**src/rtl/dram_cache_pkg.sv**
```systemverilog
// Shared DRAM-cache constants and the eviction write-back FSM state encoding.
package dram_cache_pkg;
  localparam int ADDR_W = 64;
  localparam int DATA_W = 512;
  localparam int ID_W   = 16;
  localparam int TID_W  = 10;

  typedef enum logic [1:0] {
    S_IDLE = 2'd0,
    S_RUN  = 2'd1,
    S_RESP = 2'd2
  } state_e;
endpackage

```
**src/rtl/evict_aw_w.sv**
```systemverilog
// Eviction write-back engine: pops one {tid, addr} entry and one line, issues a
// single-beat AXI write on AW/W, then pulses a tid-tagged completion.
//
// state  | meaning
// S_IDLE | waiting for both eviction FIFOs to be non-empty
// S_RUN  | AW and/or W still waiting for their handshake
// S_RESP | completion valid, waiting for bready_i
module evict_aw_w
  import dram_cache_pkg::*;
#(
  parameter int ADDR_W_P = ADDR_W,
  parameter int DATA_W_P = DATA_W,
  parameter int ID_W_P   = ID_W,
  parameter int TID_W_P  = TID_W
) (
  input  logic                        clk,
  input  logic                        rst_n,
  output logic [ID_W_P-1:0]           awid_o,
  output logic [ADDR_W_P-1:0]         awaddr_o,
  output logic                        awvalid_o,
  input  logic                        awready_i,
  output logic [ID_W_P-1:0]           wid_o,
  output logic [DATA_W_P-1:0]         wdata_o,
  output logic                        wvalid_o,
  input  logic                        wready_i,
  output logic [ID_W_P-1:0]           bid_o,
  output logic                        bvalid_o,
  input  logic                        bready_i,
  input  logic                        awfifo_aempty_i,
  output logic                        awfifo_rden_o,
  input  logic [TID_W_P+ADDR_W_P-1:0] awfifo_data_i,
  input  logic                        wfifo_aempty_i,
  output logic                        wfifo_rden_o,
  input  logic [DATA_W_P-1:0]         wfifo_data_i
);

  localparam int PAD_W = ID_W_P - TID_W_P;

  state_e                state_q, state_d;
  logic                  awvalid_q, awvalid_d;
  logic                  wvalid_q, wvalid_d;
  logic                  bvalid_q, bvalid_d;
  logic [ADDR_W_P-1:0]   awaddr_q, awaddr_d;
  logic [DATA_W_P-1:0]   wdata_q, wdata_d;
  logic [TID_W_P-1:0]    tid_q, tid_d;
  logic [TID_W_P-1:0]    btid_q, btid_d;
  logic                  pop;

  // Both FIFOs are always popped together, and only from idle.
  assign pop           = (state_q == S_IDLE) && !awfifo_aempty_i && !wfifo_aempty_i;
  assign awfifo_rden_o = pop;
  assign wfifo_rden_o  = pop;

  always_comb begin
    state_d   = state_q;
    awvalid_d = awvalid_q;
    wvalid_d  = wvalid_q;
    bvalid_d  = bvalid_q;
    awaddr_d  = awaddr_q;
    wdata_d   = wdata_q;
    tid_d     = tid_q;
    btid_d    = btid_q;
    case (state_q)
      S_IDLE: begin
        if (pop) begin
          awaddr_d  = awfifo_data_i[ADDR_W_P-1:0];
          tid_d     = awfifo_data_i[TID_W_P+ADDR_W_P-1:ADDR_W_P];
          wdata_d   = wfifo_data_i;
          awvalid_d = 1'b1;
          wvalid_d  = 1'b1;
          state_d   = S_RUN;
        end
      end
      S_RUN: begin
        // A dropped valid doubles as that channel's done flag.
        if (awvalid_q && awready_i) awvalid_d = 1'b0;
        if (wvalid_q && wready_i)   wvalid_d  = 1'b0;
        if (!awvalid_d && !wvalid_d) begin
          bvalid_d = 1'b1;
          btid_d   = tid_q;
          state_d  = S_RESP;
        end
      end
      S_RESP: begin
        if (bvalid_q && bready_i) begin
          bvalid_d = 1'b0;
          state_d  = S_IDLE;
        end
      end
      default: begin
        awvalid_d = 1'b0;
        wvalid_d  = 1'b0;
        bvalid_d  = 1'b0;
        state_d   = S_IDLE;
      end
    endcase
  end

  always_ff @(posedge clk or negedge rst_n) begin
    if (!rst_n) begin
      state_q   <= S_IDLE;
      awvalid_q <= 1'b0;
      wvalid_q  <= 1'b0;
      bvalid_q  <= 1'b0;
      awaddr_q  <= '0;
      wdata_q   <= '0;
      tid_q     <= '0;
      btid_q    <= '0;
    end else begin
      state_q   <= state_d;
      awvalid_q <= awvalid_d;
      wvalid_q  <= wvalid_d;
      bvalid_q  <= bvalid_d;
      awaddr_q  <= awaddr_d;
      wdata_q   <= wdata_d;
      tid_q     <= tid_d;
      btid_q    <= btid_d;
    end
  end

  assign awvalid_o = awvalid_q;
  assign wvalid_o  = wvalid_q;
  assign bvalid_o  = bvalid_q;
  assign awaddr_o  = awaddr_q;
  assign wdata_o   = wdata_q;
  assign awid_o    = {{PAD_W{1'b0}}, tid_q};
  assign wid_o     = {{PAD_W{1'b0}}, tid_q};
  assign bid_o     = {{PAD_W{1'b0}}, btid_q};

endmodule

```
**config.mk**
```make
export PLATFORM = ihp-sg13g2
export DESIGN_NAME = evict_aw_w
export DESIGN_NICKNAME = d
export VERILOG_FILES = /design/src/rtl/dram_cache_pkg.sv /design/src/rtl/evict_aw_w.sv
export SDC_FILE = /design/constraint.sdc
export NUM_CORES = 1
export LEC_CHECK = 0
export ABC_AREA = 1
export BUFFER_PORTS_ARGS = -buffer_cell sg13g2_buf_4
export CAP_MARGIN = 20
export CORE_AREA = 18 18 396 399
export CTS_CLUSTER_SIZE = 5
export DETAILED_ROUTE_END_ITERATION = 16
export DIE_AREA = 0 0 414 417
export GPL_TIMING_DRIVEN = 0
export SYNTH_ARGS = -nofsm -noshare
export SYNTH_HDL_FRONTEND = slang
export SYNTH_SLANG_ARGS = --single-unit
export TNS_END_PERCENT = 20
```
**constraint.sdc**
```tcl
create_clock -name clk -period 2 [get_ports clk]
set_input_delay 0.1 -clock clk [delete_from_list [all_inputs] [get_ports clk]]
set_output_delay 0.1 -clock clk [all_outputs]
set_load 0.02 [all_outputs]
```
# ---- Word level (Yosys, flattened, before mapping)
# Index checks and enable logic that the tools add are counted.
dict set report word_totals {
  reg_bits 601
  input_bits 593
  output_inout_bits 629
  word_cells 45
}
dict set report classes {
  n_eq_ne 5
  mux 14
  bitwise 2
  reduce_logical 16
}
# operator n
set ops {}
lappend ops {{1-bit case mux with 3 select lines} 3}
lappend ops {{1-bit 2-to-1 mux} 7}
lappend ops {{1-bit logical AND} 6}
lappend ops {{2-bit 2-to-1 mux} 3}
lappend ops {{2-bit inequality test (second input constant)} 3}
lappend ops {{2-bit case mux with 3 select lines} 1}
lappend ops {{2-bit AND reduction} 3}
lappend ops {{3-bit AND reduction} 2}
lappend ops {{1-bit logical NOT} 4}
lappend ops {{2-bit by 1-bit == test with 1-bit output (second input constant)} 1}
lappend ops {{2-bit == test (second input constant)} 1}
lappend ops {{2-bit logical NOT} 1}
lappend ops {{1-bit inverter} 2}

# ---- Depth between registers and ports, before layout
# Gate-level depths: netlist (run 1).
dict set report logic_depth {
  ltp_word 7
  mapped_depth 10
  depth_no_buf 7
}

# ---- Least setup slack after synthesis (run 1)
# OpenSTA, ideal clock, no wires.
dict set report synth_path {
  path_kind {register to output}
  from {reg state_q[0]}
  to {out wfifo_rden_o}
  arrival_time_ns 0.845
  t_required_ns 1.900
  path_slack_ns 1.055
  path_stages_with_launch 10
  path_buffers 4
  cell_sequence {dfrbpq_1 -> inv_2 -> nand2_2 -> inv_2 -> nand2_2 -> buf_8 -> buf_16 -> buf_8 -> inv_1 -> buf_1}
}
dict set report synth_between {
  elab_chain_len 3
}
# element line_no
set synth_rtl {}
lappend synth_rtl {{start, declared} evict_aw_w.sv:39} ;# state_e state_q, state_d;
lappend synth_rtl {{start signal, assigned} evict_aw_w.sv:110} ;# state_q <= state_d;
lappend synth_rtl {{2-bit logical NOT} evict_aw_w.sv:50} ;# assign pop = (state_q == S_IDLE) && !awfifo_aempty_i && !wfifo_aempty_i;
lappend synth_rtl {{1-bit logical AND (2 in a row)} evict_aw_w.sv:50}
lappend synth_rtl {{end, declared} evict_aw_w.sv:33} ;# output logic wfifo_rden_o,
# Every way passes these cells.

# ---- Final worst setup path (run 1)
dict set report layout_path {
  from {reg state_q[0]}
  to {reg awaddr_q[29] (netlist: awaddr_o[29])}
}
dict set report layout_between {
  elab_chain_len 4
}
# element line_no
set layout_rtl {}
lappend layout_rtl {{2-bit logical NOT *} {evict_aw_w.sv:50, evict_aw_w.sv:63}}
lappend layout_rtl {{1-bit logical AND (2 in a row)} evict_aw_w.sv:50}
lappend layout_rtl {{2-bit AND reduction (no line) *} n/a}
lappend layout_rtl {{end signal, assigned} evict_aw_w.sv:114} ;# awaddr_q <= awaddr_d;
lappend layout_rtl {{end, declared} evict_aw_w.sv:43} ;# logic [ADDR_W_P-1:0] awaddr_q, awaddr_d;
# Mark *: on every way between the ends. The rest lies on a longest branch, timed or not.
# A chain may end at the register's enable or synchronous reset.

==> results of run 1 <==
==> final timing paths <==
check | startpoint | endpoint | slack (ps) | cells past startpoint
max in group asynchronous | rst_n | wdata_o[263] | 510 | 7
min | wready_i | wvalid_o | 110 | 6
min in group asynchronous | rst_n | wdata_o[256] | 550 | 4
min reg2reg | btid_q[7] | btid_q[7] | 290 | 2
max | state_q[0] | awaddr_o[29] | 170 | 12
max reg2reg | state_q[0] | awaddr_o[29] | 170 | 12
==> worst min-delay path: cells and delay by family <==
family	cells	cell delay, ps
AND/OR/NAND/NOR	3	190
buffers and inverters	2	90
AO/OA/AOI/OAI	1	80
==> cell type report <==
type                    count  area (um2)
fillers                  6600       63800
flip-flops and latches    601       29400
repair buffers           1963       28300
multi-input cells         644       11000
clock buffers             178        8050
plain buffers              99        1960
tie cells                  18         131
inverters                  17        99.8
clock inverters             1        5.44
diodes                      1        5.44
==> kinds of logic (layout without fill, tap and decap cells) <==
logic type / Yosys count / count (layout) / synth area share
other cells: 1 / 19 / 0.000171
mux: 576 / 576 / 0.246
flops: 601 / 601 / 0.692
simple gates: 45 / 45 / 0.00815
compound gates: 23 / 23 / 0.00491
buf+inv: 116 / 2258 / 0.0485
==> power groups by stage <==
stage	Clock (uW)	Sequential, uW	Combinational (uW)
after floorplan	0	29600	4720
after global placement	0	27100	18500
after detailed placement	0	27100	18800
after CTS	17800	27000	19600
after global routing	18400	27600	20700
final	17800	27200	19800
==> metal layers <==
layer | part of all wire | track usage | up-vias
Metal5 | 0.00055 | 0 | -
Metal1 | - | - | 9585
Metal3 | 0.43 | 0.186 | 449
Metal2 | 0.55 | 0.306 | 10300
Metal4 | 0.026 | 0.00341 | 8
==> sequential cells by signal (all words and copies together) (netlist names) <==
signal,flops
awaddr_o,64
awvalid_o,1
btid_q,10
bvalid_o,1
state_q,2
tid_q,10
wdata_o,512
wvalid_o,1
==> per-stage QoR <==
step | instances | TNS [ps] | hold WS (ps) | util | worst slack (ps)
3_5_place_dp | 2754 | -30350 | 286 | 0.430 | -475
3_3_place_gp | 2582 | -1133680 | 283 | 0.421 | -2280
4_1_cts | 3520 | 0 | -29.0 | 0.553 | 10.6
6_report | 3522 | 0 | 106 | 0.554 | 174
5_1_grt | 3521 | 0 | 49.4 | 0.553 | 40.0
2_1_floorplan | 1379 | 0 | 197 | - | 1060
==> synth_stat cells, drive strengths merged <==
master  instances
dfrbpq        601
mux2          576
buf            99
nand2          24
nor2           18
inv            17
a21oi          12
o21ai          11
nand2b          2
nand3b          1
tielo           1
==> repair_timing <==
action / 4_1_cts / 5_1_grt
hold buffers: 587 / 1
endpoints found under the hold margin: 588 / 1
endpoints found under the setup margin: 90 / 66
gates resized for setup: 6 / 2
==> impl_metrics.env, run 1 <==
export IMPL_grt_pass1_vias=22300
export IMPL_intPower_uw=48000
export IMPL_period_minus_slack_ps=1830
export IMPL_cpMostUsedCell="buf_16"
export IMPL_tritoncts="built"
export IMPL_cp_end_kind="register"
export IMPL_layout_commonest_cell="buf_4"
export IMPL_power_frac_seq=0.420
export IMPL_slowest_stage="buf_1"
export IMPL_hold_viol=0
export IMPL_well_tap_count=0
export IMPL_nets=4107
export IMPL_clock_tree_root_cell="buf_16"
export IMPL_netlist_area_leader_share=0.692
export IMPL_slew_headroom=0.813
export IMPL_netSwitchingFraction=0.259
export IMPL_grt_overflow=0
export IMPL_synthesis_area_mm2=0.0425
export IMPL_min_period_over_period=0.913
export IMPL_hp_class="in2reg"
export IMPL_first_pass_iters=4
export IMPL_route_vias_total=20300
export IMPL_cp_arrival_ps=2090
export IMPL_postRouteAntennaNets=0
export IMPL_crit_type="reg2reg"
export IMPL_synth_seq_cells=601
export IMPL_wl_metal2_mm=90.9
export IMPL_wl_per_cell_um=47.2
export IMPL_antenna_found_initial=2
export IMPL_pwr_share_comb=0.306
export IMPL_required_ps=2260
export IMPL_wl_metal4_mm=4.32
export IMPL_synth_largest_area_cell="dfrbpq_1"
export IMPL_ios=1222
export IMPL_start_kind="register"
export IMPL_violations="fanout limit"
export IMPL_track_usage=0.121
export IMPL_synth_area_leaders="dfrbpq_1 69%, mux2_1 25%, buf_16 2.5%"
export IMPL_final_setup_viol_count=0
export IMPL_grt_pass1_wl_mm=224
export IMPL_vdd_drop_max_mv=13.1
export IMPL_via_per_inst=5.76
export IMPL_cap_violations=0
export IMPL_netlist_instances=1362
export IMPL_p_per_area_mw_per_mm2=820
export IMPL_htree_levels=5
export IMPL_leakagePower_uw=5.08
export IMPL_clockBufferDepth=4
export IMPL_critPathBufInv=9
export IMPL_drv_fanout=1
export IMPL_crit_family="buffers and inverters"
export IMPL_yosysUniqueCellTypes=18
export IMPL_status="complete, but fails checks"
export IMPL_start_util=0.298
export IMPL_p_clk_frac=0.275
export IMPL_syn_to_final_growth_pct=85.9
export IMPL_avgSynthCellArea_um2=31.2
export IMPL_gp_congestion=0.657
export IMPL_drt_iter0_drc=1094
export IMPL_fp_row_count=100
export IMPL_fmax_ghz=0.548
export IMPL_numCtsBuffers=170
export IMPL_p_sw_uw=16800
export IMPL_wirelength_mm=166
export IMPL_cp_max_fo=8
export IMPL_place_area_mm2=0.0614
export IMPL_place_hpwl_mm=128
export IMPL_die_area_mm2=0.173
export IMPL_worst_slew_pin_slew_ps=470
export IMPL_die_w_um=414
export IMPL_cts_sinks=601
export IMPL_clkLatencyLatePin_ps=400
export IMPL_drive_gt1_frac=0.415
export IMPL_core_mm2=0.143
export IMPL_total_power_uw=64800
export IMPL_yosys_warnings=1
export IMPL_final_cell_mix="1245 x buf_4, 601 x dfrbpq_1, 588 x dlygate4sd3_1, 576 x mux2_1, 200 x buf_16"
export IMPL_io_buffer_count=1203
export IMPL_cts_setup_buffers=0
export IMPL_max_stage_delay_ps=290
export IMPL_drcViolationCount=0
export IMPL_grt_max_degree=17
export IMPL_dieHeight_um=417
export IMPL_clk_pin_slew_ps=20
export IMPL_drv_slew=0
export IMPL_post_route_cell_area_mm2=0.0790
export IMPL_dr_wl_metal3_mm=70.8
export IMPL_crit_chain="inv_2 -> nand2_2 -> inv_2 -> nand2_2 -> buf_8 -> buf_16 -> buf_4 -> buf_16 -> buf_4 -> buf_16 -> buf_1 -> mux2_1"
export IMPL_synth_yosys_seq_area_share=0.692
export IMPL_finClkSkew_ps=9.46
export IMPL_grt_setup_unrepaired="false"
Power figures use the tool's default switching activity.
==> run 2: changes to the inputs <==
--- a/config.mk
+++ b/config.mk
@@ -13,6 +13,7 @@
 export DETAILED_ROUTE_END_ITERATION = 16
 export DIE_AREA = 0 0 414 417
 export GPL_TIMING_DRIVEN = 0
+export PLACE_DENSITY = 0.66
 export SYNTH_ARGS = -nofsm -noshare
 export SYNTH_HDL_FRONTEND = slang
 export SYNTH_SLANG_ARGS = --single-unit
==> impl_metrics.env, run 2 (synthesis results as in run 1) <==
export IMPL_tritoncts="built"
export IMPL_placed_cells=2752
export IMPL_well_tap_count=0
export IMPL_period_minus_slack_ps=1830
export IMPL_cts_setup_buffers=0
export IMPL_drv_fanout=1
export IMPL_dieHeight_um=417
export IMPL_wl_metal2_mm=94.7
export IMPL_cts_sinks=601
export IMPL_gp_congestion=0.663
export IMPL_crit_chain="inv_2 -> nand2_2 -> inv_2 -> nand2_2 -> buf_8 -> buf_16 -> buf_4 -> buf_16 -> buf_4 -> buf_16 -> buf_1 -> mux2_1"
export IMPL_min_period_over_period=0.915
export IMPL_final_cells=3520
export IMPL_start_util=0.298
export IMPL_layout_commonest_cell="buf_4"
export IMPL_violations="fanout limit"
export IMPL_p_per_area_mw_per_mm2=823
export IMPL_route_vias_total=20400
export IMPL_final_cell_mix="1246 x buf_4, 601 x dfrbpq_1, 588 x dlygate4sd3_1, 576 x mux2_1, 200 x buf_16"
export IMPL_fmax_ghz=0.546
export IMPL_drv_slew=0
export IMPL_vdd_drop_max_mv=20.9
export IMPL_cpMostUsedCell="buf_16"
export IMPL_wirelength_mm=171
export IMPL_wl_per_cell_um=48.5
export IMPL_max_stage_delay_ps=280
export IMPL_largest_reg_flops=512
export IMPL_hp_class="in2reg"
export IMPL_clockBufferDepth=4
export IMPL_status="complete, but fails checks"
export IMPL_drive_gt1_frac=0.415
export IMPL_grt_max_degree=17
export IMPL_dr_wl_metal3_mm=71.7
export IMPL_cap_violations=0
export IMPL_fp_row_count=100
export IMPL_worst_slew_pin_slew_ps=369
export IMPL_grt_setup_unrepaired="false"
export IMPL_required_ps=2270
export IMPL_drt_iter0_drc=1247
export IMPL_fillers=6590
export IMPL_numCtsBuffers=170
export IMPL_nets=4105
export IMPL_htree_levels=5
export IMPL_clock_tree_root_cell="buf_16"
export IMPL_slowest_stage="buf_1"
export IMPL_crit_family="buffers and inverters"
export IMPL_leakagePower_uw=5.09
export IMPL_finClkSkew_ps=13.2
export IMPL_core_mm2=0.143
export IMPL_die_area_mm2=0.173
export IMPL_hold_ws_ps=98.3
export IMPL_postRouteAntennaNets=0
export IMPL_cp_arrival_ps=2100
export IMPL_first_pass_iters=4
export IMPL_slew_headroom=0.853
export IMPL_clkLatencyLatePin_ps=400
export IMPL_total_power_uw=65100
export IMPL_grt_pass1_wl_mm=228
export IMPL_crit_type="reg2reg"
export IMPL_via_per_inst=5.80
export IMPL_cp_max_fo=8
export IMPL_clk_pin_slew_ps=20
export IMPL_cp_end_kind="register"
export IMPL_final_setup_viol_count=0
export IMPL_io_buffer_count=1203
export IMPL_start_kind="register"
export IMPL_antenna_found_initial=4
export IMPL_grt_overflow=0
export IMPL_syn_to_final_growth_pct=85.9
export IMPL_critPathBufInv=9
export IMPL_grt_pass1_vias=22100
export IMPL_ios=1222
export IMPL_drcViolationCount=0
export IMPL_place_hpwl_mm=131
export IMPL_track_usage=0.124
export IMPL_hold_viol=0
export IMPL_wl_metal4_mm=4.05
export IMPL_die_w_um=414
## run 2: cell count changes in the layout (fill, tap and decap cells not counted), sizes merged
cell  previous run  this run
buf           1652      1650
## run 2: metal layers
metal | global-route usage | up-vias | part of all wire
Metal3 | 0.188 | 488 | 0.42
Metal5 | 0 | - | 0.00052
Metal2 | 0.318 | 10300 | 0.56
Metal1 | - | 9603 | -
Metal4 | 0.00231 | 8 | 0.024
## run 2: area by class of cell
class	count	area [um2]	share of cell area
plain buffers	99	1960	0.0248
clock inverters	1	5.44	0.0000689
clock buffers	178	8050	0.102
flip-flops and latches	601	29400	0.373
inverters	17	99.8	0.00126
repair buffers	1961	28300	0.358
tie cells	18	131	0.00165
multi-input cells	644	11000	0.139
diodes	1	5.44	0.0000689
## run 2: power by group
group	switching, uW	total, uW	internal (uW)
sequential	2800	27300	24500
combinational	9160	19800	10600
clock	5110	18000	12900
## run 2: timing repair
item	4_1_cts	5_1_grt
hold buffers	587	1
gates resized for setup	8	2
endpoints found under the hold margin	588	1
pin swaps	0	0
endpoints found under the setup margin	170	2
## run 2: final timing paths
kind                                 from      endpoint  slack (ps)  cells after the start
setup / recovery               state_q[0]  wdata_o[431]         170                     12
hold / removal             wfifo_aempty_i      wvalid_o         100                      4
setup reg to reg               state_q[0]  wdata_o[431]         170                     12
hold reg to reg                 btid_q[3]     btid_q[3]         300                      2
max in group asynchronous           rst_n   wdata_o[92]         660                      6
min in group asynchronous           rst_n  wdata_o[509]         150                      2
## run 2: worst reg2reg max path, delay by kind of cell (launching register included)
family        cells  stage delay (ps)
flops             1              210
buf+inv           9             1190
simple gates      2               80
mux               1              240
## run 2: through the flow
step	setup TNS, ps	instance area, um2	setup slack, ps	utilization
after floorplan	0	42600	1060	-
after global placement	-1138710	60100	-2250	0.421
after detailed placement	-85590	61300	-677	0.430
after CTS	0	79000	43.2	0.553
after global routing	0	79000	17.2	0.553
final	0	79000	169	0.553
